## config.mk

```make
export PLATFORM = ihp-sg13g2
export DESIGN_NAME = des_round_ctrl_flat
export DESIGN_NICKNAME = d
export VERILOG_FILES = /design/src/rtl/des_round_ctrl_if.sv /design/src/rtl/des_round_ctrl.sv /design/src/flat_wrapper.sv
export SDC_FILE = /design/constraint.sdc
export NUM_CORES = 1
export LEC_CHECK = 0
export ABC_CLOCK_PERIOD_IN_PS = 2900
export CAP_MARGIN = 10
export CORE_AREA = 18 18 81 84
export DETAILED_ROUTE_END_ITERATION = 10
export DIE_AREA = 0 0 99 102
export DONT_BUFFER_PORTS = 1
export PLACE_DENSITY = 0.49
export SLEW_MARGIN = 20
export SYNTH_ARGS = -nofsm -noshare
export SYNTH_HDL_FRONTEND = slang
export SYNTH_SLANG_ARGS = --single-unit
```

## constraint.sdc

```tcl
create_clock -name clk -period 2.9 [get_ports clk]
set_clock_uncertainty 0.15 [all_clocks]
set_input_delay 0.58 -clock clk [delete_from_list [all_inputs] [get_ports clk]]
set_output_delay 0.58 -clock clk [all_outputs]
set_load 0.02 [all_outputs]
```

## src/rtl/des_round_ctrl_if.sv

```systemverilog
// Handshake and control bus between the DES round sequencer and its datapath/key schedule.
// Adds the abort input when DES_ROUND_CTRL_ABORT_EN is defined.
interface des_round_ctrl_if;
  logic       start;
  logic       decrypt;
`ifdef DES_ROUND_CTRL_ABORT_EN
  logic       abort;
`endif
  logic       busy;
  logic       done;
  logic       ld_data;
  logic       ld_key;
  logic       round_en;
  logic [3:0] round_idx;
  logic [1:0] key_shift;
  logic       key_dir;
  logic       last_round;
  logic       out_en;

`ifdef DES_ROUND_CTRL_ABORT_EN
  modport master (output start, decrypt, abort,
                  input  busy, done, ld_data, ld_key, round_en, round_idx,
                         key_shift, key_dir, last_round, out_en);
  modport slave  (input  start, decrypt, abort,
                  output busy, done, ld_data, ld_key, round_en, round_idx,
                         key_shift, key_dir, last_round, out_en);
`else
  modport master (output start, decrypt,
                  input  busy, done, ld_data, ld_key, round_en, round_idx,
                         key_shift, key_dir, last_round, out_en);
  modport slave  (input  start, decrypt,
                  output busy, done, ld_data, ld_key, round_en, round_idx,
                         key_shift, key_dir, last_round, out_en);
`endif
endinterface

```

## src/rtl/des_round_ctrl.sv

```systemverilog
// DES round sequencer: IDLE -> LOAD -> ROUND x NUM_ROUNDS -> FINAL -> DONE, all outputs registered.
// Optional feature macro: DES_ROUND_CTRL_ABORT_EN (adds abort input on the interface).
module des_round_ctrl #(
  parameter int NUM_ROUNDS = 16
) (
  input logic            clk,
  input logic            rst_n,
  des_round_ctrl_if.slave bus
);

  if (NUM_ROUNDS < 1 || NUM_ROUNDS > 16) begin : g_bad_rounds
    $error("des_round_ctrl: NUM_ROUNDS must be 1..16");
  end

  typedef enum logic [2:0] {IDLE, LOAD, ROUND, FINAL, DONE} state_t;

  localparam logic [3:0] LAST_IDX = 4'(NUM_ROUNDS - 1);

  state_t     state_q;
  logic       dec_q;
  logic       busy_q, done_q, ld_q, round_en_q, last_q, out_en_q;
  logic [3:0] idx_q;
  logic [1:0] shift_q;
  logic [3:0] nxt_idx;
  logic       abort_hit;

  // Decrypt walks the schedule backwards: no rotate before round 0.
  function automatic logic [1:0] shift_of(input logic [3:0] idx, input logic dec);
    if (idx == 4'd0) return dec ? 2'd0 : 2'd1;
    if (idx == 4'd1 || idx == 4'd8 || idx == 4'd15) return 2'd1;
    return 2'd2;
  endfunction

  assign nxt_idx = idx_q + 4'd1;

`ifdef DES_ROUND_CTRL_ABORT_EN
  assign abort_hit = bus.abort && (state_q == LOAD || state_q == ROUND || state_q == FINAL);
`else
  assign abort_hit = 1'b0;
`endif

  always_ff @(posedge clk or negedge rst_n) begin
    if (!rst_n) begin
      state_q    <= IDLE;
      dec_q      <= 1'b0;
      busy_q     <= 1'b0;
      done_q     <= 1'b0;
      ld_q       <= 1'b0;
      round_en_q <= 1'b0;
      last_q     <= 1'b0;
      out_en_q   <= 1'b0;
      idx_q      <= 4'd0;
      shift_q    <= 2'd0;
    end else begin
      ld_q       <= 1'b0;
      round_en_q <= 1'b0;
      last_q     <= 1'b0;
      out_en_q   <= 1'b0;
      done_q     <= 1'b0;
      if (abort_hit) begin
        state_q <= IDLE;
        busy_q  <= 1'b0;
        idx_q   <= 4'd0;
        shift_q <= 2'd0;
      end else begin
        case (state_q)
          IDLE: if (bus.start) begin
            state_q <= LOAD;
            dec_q   <= bus.decrypt;
            busy_q  <= 1'b1;
            ld_q    <= 1'b1;
            idx_q   <= 4'd0;
            shift_q <= 2'd0;
          end
          LOAD: begin
            state_q    <= ROUND;
            round_en_q <= 1'b1;
            idx_q      <= 4'd0;
            shift_q    <= shift_of(4'd0, dec_q);
            last_q     <= (LAST_IDX == 4'd0);
          end
          ROUND: begin
            if (idx_q == LAST_IDX) begin
              state_q  <= FINAL;
              out_en_q <= 1'b1;
              idx_q    <= 4'd0;
              shift_q  <= 2'd0;
            end else begin
              round_en_q <= 1'b1;
              idx_q      <= nxt_idx;
              shift_q    <= shift_of(nxt_idx, dec_q);
              last_q     <= (nxt_idx == LAST_IDX);
            end
          end
          FINAL: begin
            state_q <= DONE;
            busy_q  <= 1'b0;
            done_q  <= 1'b1;
          end
          DONE:    state_q <= IDLE;
          default: state_q <= IDLE;
        endcase
      end
    end
  end

  assign bus.busy       = busy_q;
  assign bus.done       = done_q;
  assign bus.ld_data    = ld_q;
  assign bus.ld_key     = ld_q;
  assign bus.round_en   = round_en_q;
  assign bus.round_idx  = idx_q;
  assign bus.key_shift  = shift_q;
  assign bus.key_dir    = dec_q;
  assign bus.last_round = last_q;
  assign bus.out_en     = out_en_q;

endmodule

```

## src/flat_wrapper.sv

```systemverilog
// flat-port wrapper written by rule: the top's interface ports become plain ports
module des_round_ctrl_flat 
#(
  parameter int NUM_ROUNDS = 16
)
  (clk, rst_n, bus_start, bus_decrypt, bus_busy, bus_done, bus_ld_data, bus_ld_key, bus_round_en, bus_round_idx, bus_key_shift, bus_key_dir, bus_last_round, bus_out_en);
  des_round_ctrl_if bus_i ();
  input logic clk;
  input logic rst_n;
  input wire logic [$bits(bus_i.start)-1:0] bus_start;
  input wire logic [$bits(bus_i.decrypt)-1:0] bus_decrypt;
  output wire logic [$bits(bus_i.busy)-1:0] bus_busy;
  output wire logic [$bits(bus_i.done)-1:0] bus_done;
  output wire logic [$bits(bus_i.ld_data)-1:0] bus_ld_data;
  output wire logic [$bits(bus_i.ld_key)-1:0] bus_ld_key;
  output wire logic [$bits(bus_i.round_en)-1:0] bus_round_en;
  output wire logic [$bits(bus_i.round_idx)-1:0] bus_round_idx;
  output wire logic [$bits(bus_i.key_shift)-1:0] bus_key_shift;
  output wire logic [$bits(bus_i.key_dir)-1:0] bus_key_dir;
  output wire logic [$bits(bus_i.last_round)-1:0] bus_last_round;
  output wire logic [$bits(bus_i.out_en)-1:0] bus_out_en;
  assign bus_i.start = bus_start;
  assign bus_i.decrypt = bus_decrypt;
  assign bus_busy = bus_i.busy;
  assign bus_done = bus_i.done;
  assign bus_ld_data = bus_i.ld_data;
  assign bus_ld_key = bus_i.ld_key;
  assign bus_round_en = bus_i.round_en;
  assign bus_round_idx = bus_i.round_idx;
  assign bus_key_shift = bus_i.key_shift;
  assign bus_key_dir = bus_i.key_dir;
  assign bus_last_round = bus_i.last_round;
  assign bus_out_en = bus_i.out_en;
  des_round_ctrl #(.NUM_ROUNDS(NUM_ROUNDS)) u_core (.clk(clk), .rst_n(rst_n), .bus(bus_i));
endmodule
```

# --- Word level (Yosys, flattened, before mapping) ---
# Index checks and enable logic that the tools add are counted.
word_totals:
  ff_bits: 16
  wordCells: 62
  input_bits: 4
  output_inout_bits: 14
classes:
  n_reduce_logical: 10
  n_mux: 32
  addsub: 1
  eq_ne: 9
op_table:
  columns: ["cell", "count"]
  rows:
  - ["$mux 1", 17]
  - ["$eq 4x4->1 const B", 3]
  - ["$mux 2", 6]
  - ["$pmux 3 s4", 1]
  - ["$pmux 4 s3", 1]
  - ["$mux 4", 2]
  - ["$reduce_and 2->1", 4]
  - ["$eq 3x2->1 const B", 2]
  - ["$mux 3", 2]
  - ["$pmux 2 s3", 1]
  - ["$add 4x1->4 const B", 1]
  - ["$eq 4x1->1 const B", 1]
  - ["$logic_not 4->1", 1]
  - ["$pmux 1 s2", 2]
  - ["$eq 3x1->1 const B", 1]
  - ["$logic_not 3->1", 1]
  - ["$reduce_bool 3->1", 1]
  - ["$logic_or 1x1->1", 2]
  - ["$ne 2x1->1 const B", 1]
  - ["$ne 2x2->1 const B", 1]
  - ["$reduce_bool 2->1", 1]

# --- Longest topological paths before layout ---
# Gate-level depths: netlist of run 1.
logic_depth:
  ltp_word: 12
  depth_mapped: 4
  ltp_nobuf: 4

# --- Least setup slack after synthesis of run 1 ---
# OpenSTA, ideal clock, no wires.
synth_timing:
  path_kind: "input to register"
  from: "input port bus_start"
  to: "register u_core.idx_q[2] (netlist: u_core.bus.round_idx[2])"
  setup_slack_ps: 1608
  path_buffers: 0
  arrival_ps: 1014
  required_ps: 2622
  setup_ps: 128
  cell_stages: 4
  cell_sequence: "or2_1 o21ai_1 a21oi_1 o21ai_1"
synth_via:
  elab_chain_len: 2
synth_lines:
  columns: ["item", "line_no", "rtl"]
  rows:
  - ["start: declaration", "flat_wrapper.sv:10", "input wire logic [$bits(bus_i.start)-1:0] bus_start;"]
  - ["$ne 2x2->1 (no line)", null, null]
  - ["$reduce_and 2->1 (no line)", null, null]
  - ["end signal: assignment", "des_round_ctrl.sv:90", "idx_q <= nxt_idx;"]
  - ["end: declaration", "des_round_ctrl.sv:22", "logic [3:0] idx_q;"]
# Every way passes these cells.
# A chain may end at the register's enable or synchronous reset.

# --- Worst setup path after layout of run 1 ---
layout_timing:
  from: "register u_core.idx_q[1] (netlist: u_core.bus.round_idx[1])"
  to: "output port bus_round_idx[1]"
layout_lines:
  columns: ["item", "line_no", "rtl"]
  rows:
  - ["end: declaration", "flat_wrapper.sv:17", "output wire logic [$bits(bus_i.round_idx)-1:0] bus_round_idx;"]
# No word-level cell between the ends.

==> results of run 1 <==
==> worst max path at each step <==
stage,endpoint,depth (start not counted)
3_3_place_gp,u_core.bus.round_idx[2]$_DFFE_PN0P_,4
6_report,bus_round_idx[1],1
4_1_cts,bus_round_idx[1],1
3_5_place_dp,u_core.bus.round_idx[2]$_DFFE_PN0P_,4
2_1_floorplan,u_core.bus.round_idx[2]$_DFFE_PN0P_,4
5_1_grt,bus_round_idx[1],1
==> cell type report <==
cell class / count / area [um2]
inverter: 6 / 32.7
clock buffer: 5 / 45.4
timing repair buffer: 2 / 14.5
multi-input combinational: 46 / 459
sequential: 16 / 784
fill: 266 / 2670
==> power groups by stage <==
stage | combinational (mW) | clock (mW) | sequential, mW
final | 0.136 | 0.0795 | 0.466
after CTS | 0.136 | 0.0831 | 0.470
after detailed placement | 0.135 | 0 | 0.474
after floorplan | 0.105 | 0 | 0.464
after global routing | 0.157 | 0.0923 | 0.476
after global placement | 0.136 | 0 | 0.473
==> synthesized netlist by cell type, drive strengths merged <==
cell type,number
nand2,8
nor2b,1
dfrbpq,16
o21ai,5
a21oi,5
or3,1
nand3b,1
mux2,1
nand2b,4
nand4,3
a21o,3
xnor2,1
nor3,2
and3,1
buf,1
nor4,1
nand3,1
a22oi,2
nor2,4
inv,6
or2,2
==> cells by family (layout without fill, tap and decap cells) <==
logic type             Yosys count  after routing  share of synthesized area (%)
multiplexers                     1              1                           1.41
flip-flops                      16             16                           61.1
AO/OA/AOI/OAI                   15             15                           11.7
XOR/XNOR                         1              1                           1.13
buffers and inverters            7             13                           3.11
AND/OR/NAND/NOR                 29             29                           21.5
==> metal layers <==
layer,vias to the layer above,global-route usage (%),routed length (um)
Metal5,-,0,0
Metal4,0,0,0
Metal3,0,4.65,843
Metal2,226,9.03,1230
Metal1,261,-,-
==> metrics by stage <==
step | setup WS, ns | area, um2 | total power, mW | hold WS, ns | utilization [%]
final | 1.57 | 1340 | 0.682 | 0.190 | 33.3
after global routing | 1.50 | 1340 | 0.726 | 0.208 | 33.3
after CTS | 1.56 | 1340 | 0.689 | 0.190 | 33.3
after detailed placement | 1.49 | 1290 | 0.609 | 0.175 | 32.2
after global placement | 1.51 | 1290 | 0.609 | 0.171 | 32.2
after floorplan | 1.61 | 1280 | 0.569 | 0.147 | -
==> flow_metrics.env, run 1 <==
export IMPL_status="completed"
export IMPL_power_density_mw_per_mm2=511
export IMPL_tap_cells=0
export IMPL_cp_max_fo=5
export IMPL_rows=17
export IMPL_cap_violations=0
export IMPL_hold_violations=0
export IMPL_final_cells=75
export IMPL_pwr_share_seq_pct=68.4
export IMPL_reg2reg_slack_ns=1.72
export IMPL_syn_to_final_growth_pct=4.10
export IMPL_syn_num_nets=73
export IMPL_n_antenna_cell=0
export IMPL_drive_gt1_share_pct=9.33
export IMPL_setup_viol_count_final=0
export IMPL_drv_fanout=0
export IMPL_switching_share_pct=28.2
export IMPL_crit_path_end_kind="output port"
export IMPL_core_area_mm2=0.00401
export IMPL_combPwrFrac_pct=20.0
export IMPL_r2r_end="u_core.bus.key_shift[0]$_DFFE_PN0P_"
export IMPL_p_int_mw=0.489
export IMPL_grt_pass1_wl_mm=3.33
export IMPL_routedWlPerCell_um=27.7
export IMPL_cp_required_ns=2.17
export IMPL_seq_area_frac_synth_pct=61.1
export IMPL_clockRootBuffer="buf_2"
export IMPL_synth_top_area_cell="dfrbpq_1"
export IMPL_cts_buffers=5
export IMPL_path_class="reg2out"
export IMPL_hold_path_end="u_core.bus.round_idx[1]$_DFFE_PN0P_"
export IMPL_ys_types=22
export IMPL_startpoint="u_core.bus.round_idx[1]$_DFFE_PN0P_"
export IMPL_via_per_inst=6.49
export IMPL_initialDrtViolationCount=39
export IMPL_ir_drop_v=0.00207
export IMPL_firstDrtPassIters=2
export IMPL_slowest_stage="dfrbpq_1"
export IMPL_synth_cells=69
export IMPL_largest_reg_flops=4
export IMPL_ys_warn_count=1
export IMPL_holdPathStages=1
export IMPL_finalNetCount=81
export IMPL_synth_avg_cell_area_um2=18.6
export IMPL_clockBufferDepth=2
export IMPL_arrival_ns=0.60
export IMPL_grtUsageTotal_pct=3.31
export IMPL_fp_dieW_um=99
export IMPL_gp_congestion=0.452
export IMPL_worst_pin_slew_ns=0.291
export IMPL_fin_crit_sh_pct=45.9
export IMPL_synth_area_leaders="dfrbpq_1 61%, nand2_1 4.5%, a21oi_1 3.5%"
export IMPL_clkSinkCount=16
export IMPL_leakage_nw=170
export IMPL_final_common_cell="dfrbpq_1"
export IMPL_dp_hpwl_mm=1.51
export IMPL_clkSlewWorstSetupHoldPaths_ns=0.05
export IMPL_clkPwrFrac_pct=11.7
export IMPL_grt_ovfl_total=0
export IMPL_wl_mm=2.07
export IMPL_synth_area_mm2=0.00128
export IMPL_min_delay_path_class="reg2reg"
export IMPL_cp_top_family="flip-flops"
export IMPL_grt_max_degree=17
export IMPL_pin_count=18
export IMPL_worstSetupStartpointType="register"
export IMPL_vias=487
export IMPL_worst_path_buf_inv=1
export IMPL_final_cell_mix="16 x dfrbpq_1, 8 x nand2_1, 6 x inv_1"
export IMPL_cts_setup_buffers=0
export IMPL_crit_path_cell_trace="buf_1"
export IMPL_ys_ff_latch=16
export IMPL_relSlewSlack_pct=88.4
export IMPL_min_period_ns=1.33
export IMPL_placed_cells=70
export IMPL_final_max_slew_viol_count=0
export IMPL_rsz0062_at_grt="no"
export IMPL_antenna_found_initial=0
export IMPL_htreeDepth=2
export IMPL_p_switching_mw=0.192
export IMPL_cts_tree="built"
export IMPL_port_buffers=0
export IMPL_initial_core_util_pct=32.0
export IMPL_worstHoldStart="u_core.bus.round_idx[1]$_DFFE_PN0P_"
export IMPL_max_stage_delay_ns=0.23
export IMPL_setup_tns_ns=0
export IMPL_dieHeight_um=102
export IMPL_fmax_mhz=751
export IMPL_drc=0
export IMPL_ant_nets=0
export IMPL_ff2ff_path_depth=5
export IMPL_clock_latency_ns=0.18
export IMPL_first_global_vias=512
export IMPL_cts_resized_gates=0
export IMPL_worstReg2RegStart="u_core.bus.round_idx[1]$_DFFE_PN0P_"
export IMPL_ctsHoldBuffers=0
export IMPL_dieArea_mm2=0.0101
export IMPL_synth_top_area_share_pct=61.1
No activity file was read; power rests on OpenSTA's default activity.
==> run 2, diff against run 1 <==
--- a/config.mk
+++ b/config.mk
@@ -5,13 +5,13 @@
 export SDC_FILE = /design/constraint.sdc
 export NUM_CORES = 1
 export LEC_CHECK = 0
-export ABC_CLOCK_PERIOD_IN_PS = 2900
+export ABC_CLOCK_PERIOD_IN_PS = 1100
 export CAP_MARGIN = 10
 export CORE_AREA = 18 18 81 84
 export DETAILED_ROUTE_END_ITERATION = 10
 export DIE_AREA = 0 0 99 102
 export DONT_BUFFER_PORTS = 1
-export PLACE_DENSITY = 0.49
+export PLACE_DENSITY = 0.51
 export SLEW_MARGIN = 20
 export SYNTH_ARGS = -nofsm -noshare
 export SYNTH_HDL_FRONTEND = slang
==> constraint.sdc (replaced) <==
create_clock -name clk -period 1.1 [get_ports clk]
set_clock_uncertainty 0.15 [all_clocks]
set_input_delay 0.22 -clock clk [delete_from_list [all_inputs] [get_ports clk]]
set_output_delay 0.22 -clock clk [all_outputs]
set_load 0.02 [all_outputs]
==> run 2 against run 1 <==
Die area did not move. Non-clock buffer count rose by 14. Combinational power rose to 3.4 times the previous value. Global-route usage fell by 0.052 points. Largest cell class unchanged. Final cell count rose by 19%. Total power rose to 2.8 times the previous value.
==> flow_metrics.env, run 2 (synthesis gave the netlist of run 1 again) <==
export IMPL_final_cell_mix="16 x dfrbpq_1, 11 x buf_1, 8 x nand2_1"
export IMPL_largest_reg_flops=4
export IMPL_arrival_ns=0.98
export IMPL_worstHoldStart="bus_start"
export IMPL_pwr_share_seq_pct=64.7
export IMPL_worst_path_buf_inv=2
export IMPL_dieHeight_um=102
export IMPL_via_per_inst=5.90
export IMPL_grt_max_degree=17
export IMPL_holdPathStages=4
export IMPL_firstDrtPassIters=4
export IMPL_final_cells=89
export IMPL_use_metal4_pct=0
export IMPL_setup_tns_ns=0
export IMPL_drv_fanout=0
export IMPL_min_delay_path_class="in2reg"
export IMPL_fmax_mhz=935
export IMPL_leakage_nw=163
export IMPL_dieArea_mm2=0.0101
export IMPL_combPwrFrac_pct=24.3
export IMPL_vias=525
export IMPL_hold_violations=0
export IMPL_cp_max_fo=4
export IMPL_fin_crit_sh_pct=97.2
export IMPL_rsz0062_at_grt="no"
export IMPL_clockRootBuffer="buf_2"
export IMPL_placed_cells=77
export IMPL_final_common_cell="dfrbpq_1"
export IMPL_p_int_mw=1.34
export IMPL_dp_hpwl_mm=1.53
export IMPL_fillCellCount=264
export IMPL_ant_nets=0
export IMPL_reg2reg_slack_ns=0.07
export IMPL_grt_pass1_wl_mm=3.28
export IMPL_min_period_ns=1.07
export IMPL_first_global_vias=520
export IMPL_ir_drop_v=0.00507
export IMPL_crit_path_end_kind="register"
export IMPL_power_density_mw_per_mm2=1280
export IMPL_cp_required_ns=1.01
export IMPL_rows=17
export IMPL_port_buffers=0
export IMPL_path_class="in2reg"
export IMPL_clkSinkCount=16
export IMPL_worstReg2RegStart="u_core.state_q[1]$_DFFE_PN0P_"
export IMPL_final_max_slew_viol_count=0
export IMPL_grt_metal2_usage_pct=8.74
export IMPL_finalNetCount=95
export IMPL_routedWlPerCell_um=24.7
export IMPL_grt_use_metal3_pct=4.68
export IMPL_drive_gt1_share_pct=11.2
export IMPL_slowest_stage="dlygate4sd3_1"
export IMPL_htreeDepth=2
export IMPL_tap_cells=0
export IMPL_cp_top_family="buffers and inverters"
export IMPL_switching_share_pct=28.6
export IMPL_max_stage_delay_ns=0.36
export IMPL_status="completed"
export IMPL_clockBufferDepth=2
export IMPL_grt_busiest_layer="Metal2"
export IMPL_n_antenna_cell=0
export IMPL_gp_congestion=0.436
export IMPL_clkPwrFrac_pct=10.9
export IMPL_wl_mm=2.20
export IMPL_crit_path_cell_trace="dlygate4sd3_1, inv_1, nor4_2, mux2_1"
export IMPL_pin_count=18
export IMPL_core_area_mm2=0.00401
export IMPL_clkSlewWorstSetupHoldPaths_ns=0.05
export IMPL_initial_core_util_pct=32.0
export IMPL_ff2ff_path_depth=5
export IMPL_cap_violations=0
export IMPL_fp_dieW_um=99
export IMPL_drc=0
export IMPL_antenna_found_initial=0
export IMPL_worst_pin_slew_ns=0.221
export IMPL_p_switching_mw=0.536
export IMPL_grtUsageTotal_pct=3.25
export IMPL_hold_path_end="u_core.bus.key_shift[0]$_DFFE_PN0P_"
export IMPL_hold_slack_ns=0.183
export IMPL_syn_to_final_growth_pct=14.7
export IMPL_grt_ovfl_total=0
export IMPL_relSlewSlack_pct=91.2
export IMPL_r2r_end="u_core.bus.key_shift[0]$_DFFE_PN0P_"
export IMPL_cts_buffers=5
export IMPL_clock_latency_ns=0.18
export IMPL_cts_tree="built"
export IMPL_cp_depth=4
export IMPL_initialDrtViolationCount=14
export IMPL_startpoint="bus_start"
export IMPL_setup_viol_count_final=0
export IMPL_worstSetupStartpointType="input pin"
==> run 2: cell count changes in the layout (fill, tap and decap cells not counted), sizes merged <==
cell         before  now
buf               7   18
dlygate4sd3       0    3
==> run 2: layout make-up <==
cell class / instances / area [um2] / area share, %
multi-input cells: 46 / 463 / 31.4
inverters: 6 / 32.7 / 2.22
flip-flops and latches: 16 / 784 / 53.3
repair buffers: 16 / 147 / 9.99
clock buffers: 5 / 45.4 / 3.08
==> run 2: power by group through the flow <==
stage	logic, mW	clock network [mW]	registers, mW
3_5_place_dp	0.412	0	1.23
2_1_floorplan	0.277	0	1.22
5_1_grt	0.517	0.245	1.24
6_report	0.456	0.205	1.21
3_3_place_gp	0.407	0	1.23
4_1_cts	0.428	0.218	1.22
==> run 2: stage by stage <==
stage / power, mW / setup slack (ns) / util (%) / cell area [um2]
floorplan: 1.50 / 0.115 / - / 1280
global placement: 1.64 / 0.0644 / 33.4 / 1340
detailed placement: 1.64 / 0.0265 / 33.4 / 1340
CTS: 1.86 / 0.00260 / 35.4 / 1420
global route: 2.00 / 0.00128 / 36.7 / 1470
finish: 1.88 / 0.0304 / 36.7 / 1470
==> run 2: layer usage <==
| layer | vias to the layer above | wire [um] |
|---|---|---|
| Metal2 | 229 | 1380 |
| Metal5 | - | 0 |
| Metal4 | 0 | 24 |
| Metal1 | 293 | - |
| Metal3 | 3 | 789 |
==> run 2: worst max-delay path by stage <==
stage,end,slack [ns]
6_report,u_core.bus.key_dir$_DFFE_PN0P_,0.03
4_1_cts,u_core.bus.round_idx[3]$_DFFE_PN0P_,0.003
2_1_floorplan,u_core.bus.key_shift[0]$_DFFE_PN0P_,0.11
5_1_grt,u_core.bus.key_shift[0]$_DFFE_PN0P_,0.001
3_3_place_gp,u_core.bus.round_idx[2]$_DFFE_PN0P_,0.06
3_5_place_dp,u_core.bus.round_idx[2]$_DFFE_PN0P_,0.03
==> run 2: worst register-to-register path: stages (launching register included) <==
cell      delay, ns
dfrbpq_1       0.25
buf_1          0.11
nor2b_1        0.10
nand2_1        0.10
a21o_1         0.13
a22oi_1        0.06
==> run 2: timing repair <==
action / in CTS / in global routing
hold endpoints to repair: 17 / 1
setup buffers: 0 / 2
gates resized for setup: 0 / 2
hold buffers: 2 / 1
setup endpoints to repair: 0 / 7
==> run 3, diff against run 2 <==
--- a/config.mk
+++ b/config.mk
@@ -11,6 +11,7 @@
 export DETAILED_ROUTE_END_ITERATION = 10
 export DIE_AREA = 0 0 99 102
 export DONT_BUFFER_PORTS = 1
+export MAX_ROUTING_LAYER = Metal4
 export PLACE_DENSITY = 0.51
 export SLEW_MARGIN = 20
 export SYNTH_ARGS = -nofsm -noshare
==> run 3 against run 2 <==
Sequential share of layout area unchanged. Wire length grew 0.50%. Total power about the same. Worst hold slack about the same. Count of clock-buffer cells in the layout did not move. Clock power is essentially flat.
==> flow_metrics.env, run 3 (synthesis gave the netlist of run 1 again) <==
export IMPL_p_switching_mw=0.537
export IMPL_regArea_um2=784
export IMPL_ant_nets=0
export IMPL_power_mw=1.88
export IMPL_cap_violations=0
export IMPL_worstSetupStartpointType="input pin"
export IMPL_relSlewSlack_pct=91.2
export IMPL_fin_crit_sh_pct=97.2
export IMPL_switching_share_pct=28.6
export IMPL_final_util_pct=36.7
export IMPL_fp_dieW_um=99
export IMPL_min_period_ns=1.07
export IMPL_final_cell_mix="16 x dfrbpq_1, 11 x buf_1, 8 x nand2_1"
export IMPL_core_area_mm2=0.00401
export IMPL_combPwrFrac_pct=24.4
export IMPL_routedWlPerCell_um=24.8
export IMPL_worst_pin_slew_ns=0.221
export IMPL_hold_violations=0
export IMPL_grt_max_degree=17
export IMPL_antenna_found_initial=0
export IMPL_final_cells=89
export IMPL_drv_fanout=0
export IMPL_grtUsageTotal_pct=4.49
export IMPL_power_density_mw_per_mm2=1280
export IMPL_wl_mm=2.21
export IMPL_clkSinkCount=16
export IMPL_clockRootBuffer="buf_2"
export IMPL_first_global_vias=523
export IMPL_finalNetCount=95
export IMPL_largest_reg_flops=4
export IMPL_vias=524
export IMPL_drive_gt1_share_pct=11.2
export IMPL_clock_latency_ns=0.18
export IMPL_dpl_instance_area_mm2=0.00134
export IMPL_clkPwrFrac_pct=10.9
export IMPL_setup_viol_count_final=0
export IMPL_cp_max_fo=4
export IMPL_fmax_mhz=935
export IMPL_final_common_cell="dfrbpq_1"
export IMPL_gp_congestion=0.533
export IMPL_port_buffers=0
export IMPL_path_class="in2reg"
export IMPL_tap_cells=0
export IMPL_finalWorstSetupSlack_ns=0.0310
export IMPL_p_int_mw=1.34
export IMPL_syn_to_final_growth_pct=14.7
export IMPL_pin_count=18
export IMPL_crit_path_end_kind="register"
export IMPL_rows=17
export IMPL_grt_pass1_wl_mm=3.29
export IMPL_cp_required_ns=1.01
export IMPL_initialDrtViolationCount=13
export IMPL_clockBufferDepth=2
export IMPL_initial_core_util_pct=32.0
export IMPL_dp_hpwl_mm=1.53
export IMPL_dieArea_mm2=0.0101
export IMPL_placed_cells=77
export IMPL_cts_buffers=5
export IMPL_pwr_share_seq_pct=64.7
export IMPL_grt_ovfl_total=0
export IMPL_min_delay_path_class="in2reg"
export IMPL_stdcell_area_mm2=0.00147
export IMPL_place_ws_ns=0.0265
export IMPL_n_antenna_cell=0
export IMPL_dieHeight_um=102
export IMPL_final_max_slew_viol_count=0
export IMPL_firstDrtPassIters=4
export IMPL_ir_drop_v=0.00506
export IMPL_status="completed"
export IMPL_rsz0062_at_grt="no"
export IMPL_leakage_nw=163
export IMPL_hold_slack_ns=0.183
export IMPL_htreeDepth=2
export IMPL_setup_tns_ns=0
export IMPL_drc=0
export IMPL_arrival_ns=0.98
export IMPL_cts_tree="built"
export IMPL_via_per_inst=5.89
export IMPL_clkSlewWorstSetupHoldPaths_ns=0.05
export IMPL_multi_input_area_um2=463
export IMPL_fillCellCount=264
## run 3: cell counts in the layout (fill, tap and decap cells not counted)
No cell type changed its count.
## run 3: final timing paths
path | start | end | slack [ns] | cells past startpoint
max in group asynchronous | rst_n | u_core.bus.out_en$_DFF_PN0_ | 0.14 | 2
min in group asynchronous | rst_n | u_core.bus.round_idx[0]$_DFFE_PN0P_ | 0.63 | 2
setup reg to reg | u_core.state_q[1]$_DFFE_PN0P_ | u_core.bus.key_shift[0]$_DFFE_PN0P_ | 0.07 | 5
hold / removal | bus_start | u_core.bus.key_shift[0]$_DFFE_PN0P_ | 0.18 | 4
hold reg to reg | u_core.bus.round_idx[1]$_DFFE_PN0P_ | u_core.bus.last_round$_DFF_PN0_ | 0.18 | 2
setup / recovery | bus_start | u_core.bus.key_dir$_DFFE_PN0P_ | 0.03 | 4
## run 3: what timing repair did
action                     CTS  global route
setup endpoints to repair    0             7
setup buffers                0             2
resized for setup            0             2
hold endpoints to repair    17             1
hold buffers                 2             1
## run 3: area by class of cell
class / count / area share [%]
Clock buffer: 5 / 3.08
Inverter: 6 / 2.22
Sequential cell: 16 / 53.3
Timing Repair Buffer: 16 / 9.99
Multi-Input combinational cell: 46 / 31.4
## run 3: critical path, cell delays in order
cell	delay [ns]
dlygate4sd3_1	0.36
inv_1	0.04
nor4_2	0.16
mux2_1	0.20
## run 3: metal layers
layer	wire length [um]	GRT usage [%]	part of all wire, %	up-vias
Metal1	-	-	-	291
Metal2	1390	8.74	63	230
Metal3	790	4.68	36	3
Metal4	26	0	1.2	0
Metal5	0	-	0	-
## run 3: power groups by stage
stage | Combinational [mW] | Clock (mW) | Sequential [mW]
CTS | 0.428 | 0.218 | 1.22
global route | 0.517 | 0.245 | 1.24
floorplan | 0.277 | 0 | 1.22
detailed placement | 0.412 | 0 | 1.23
finish | 0.457 | 0.205 | 1.21
global placement | 0.407 | 0 | 1.23
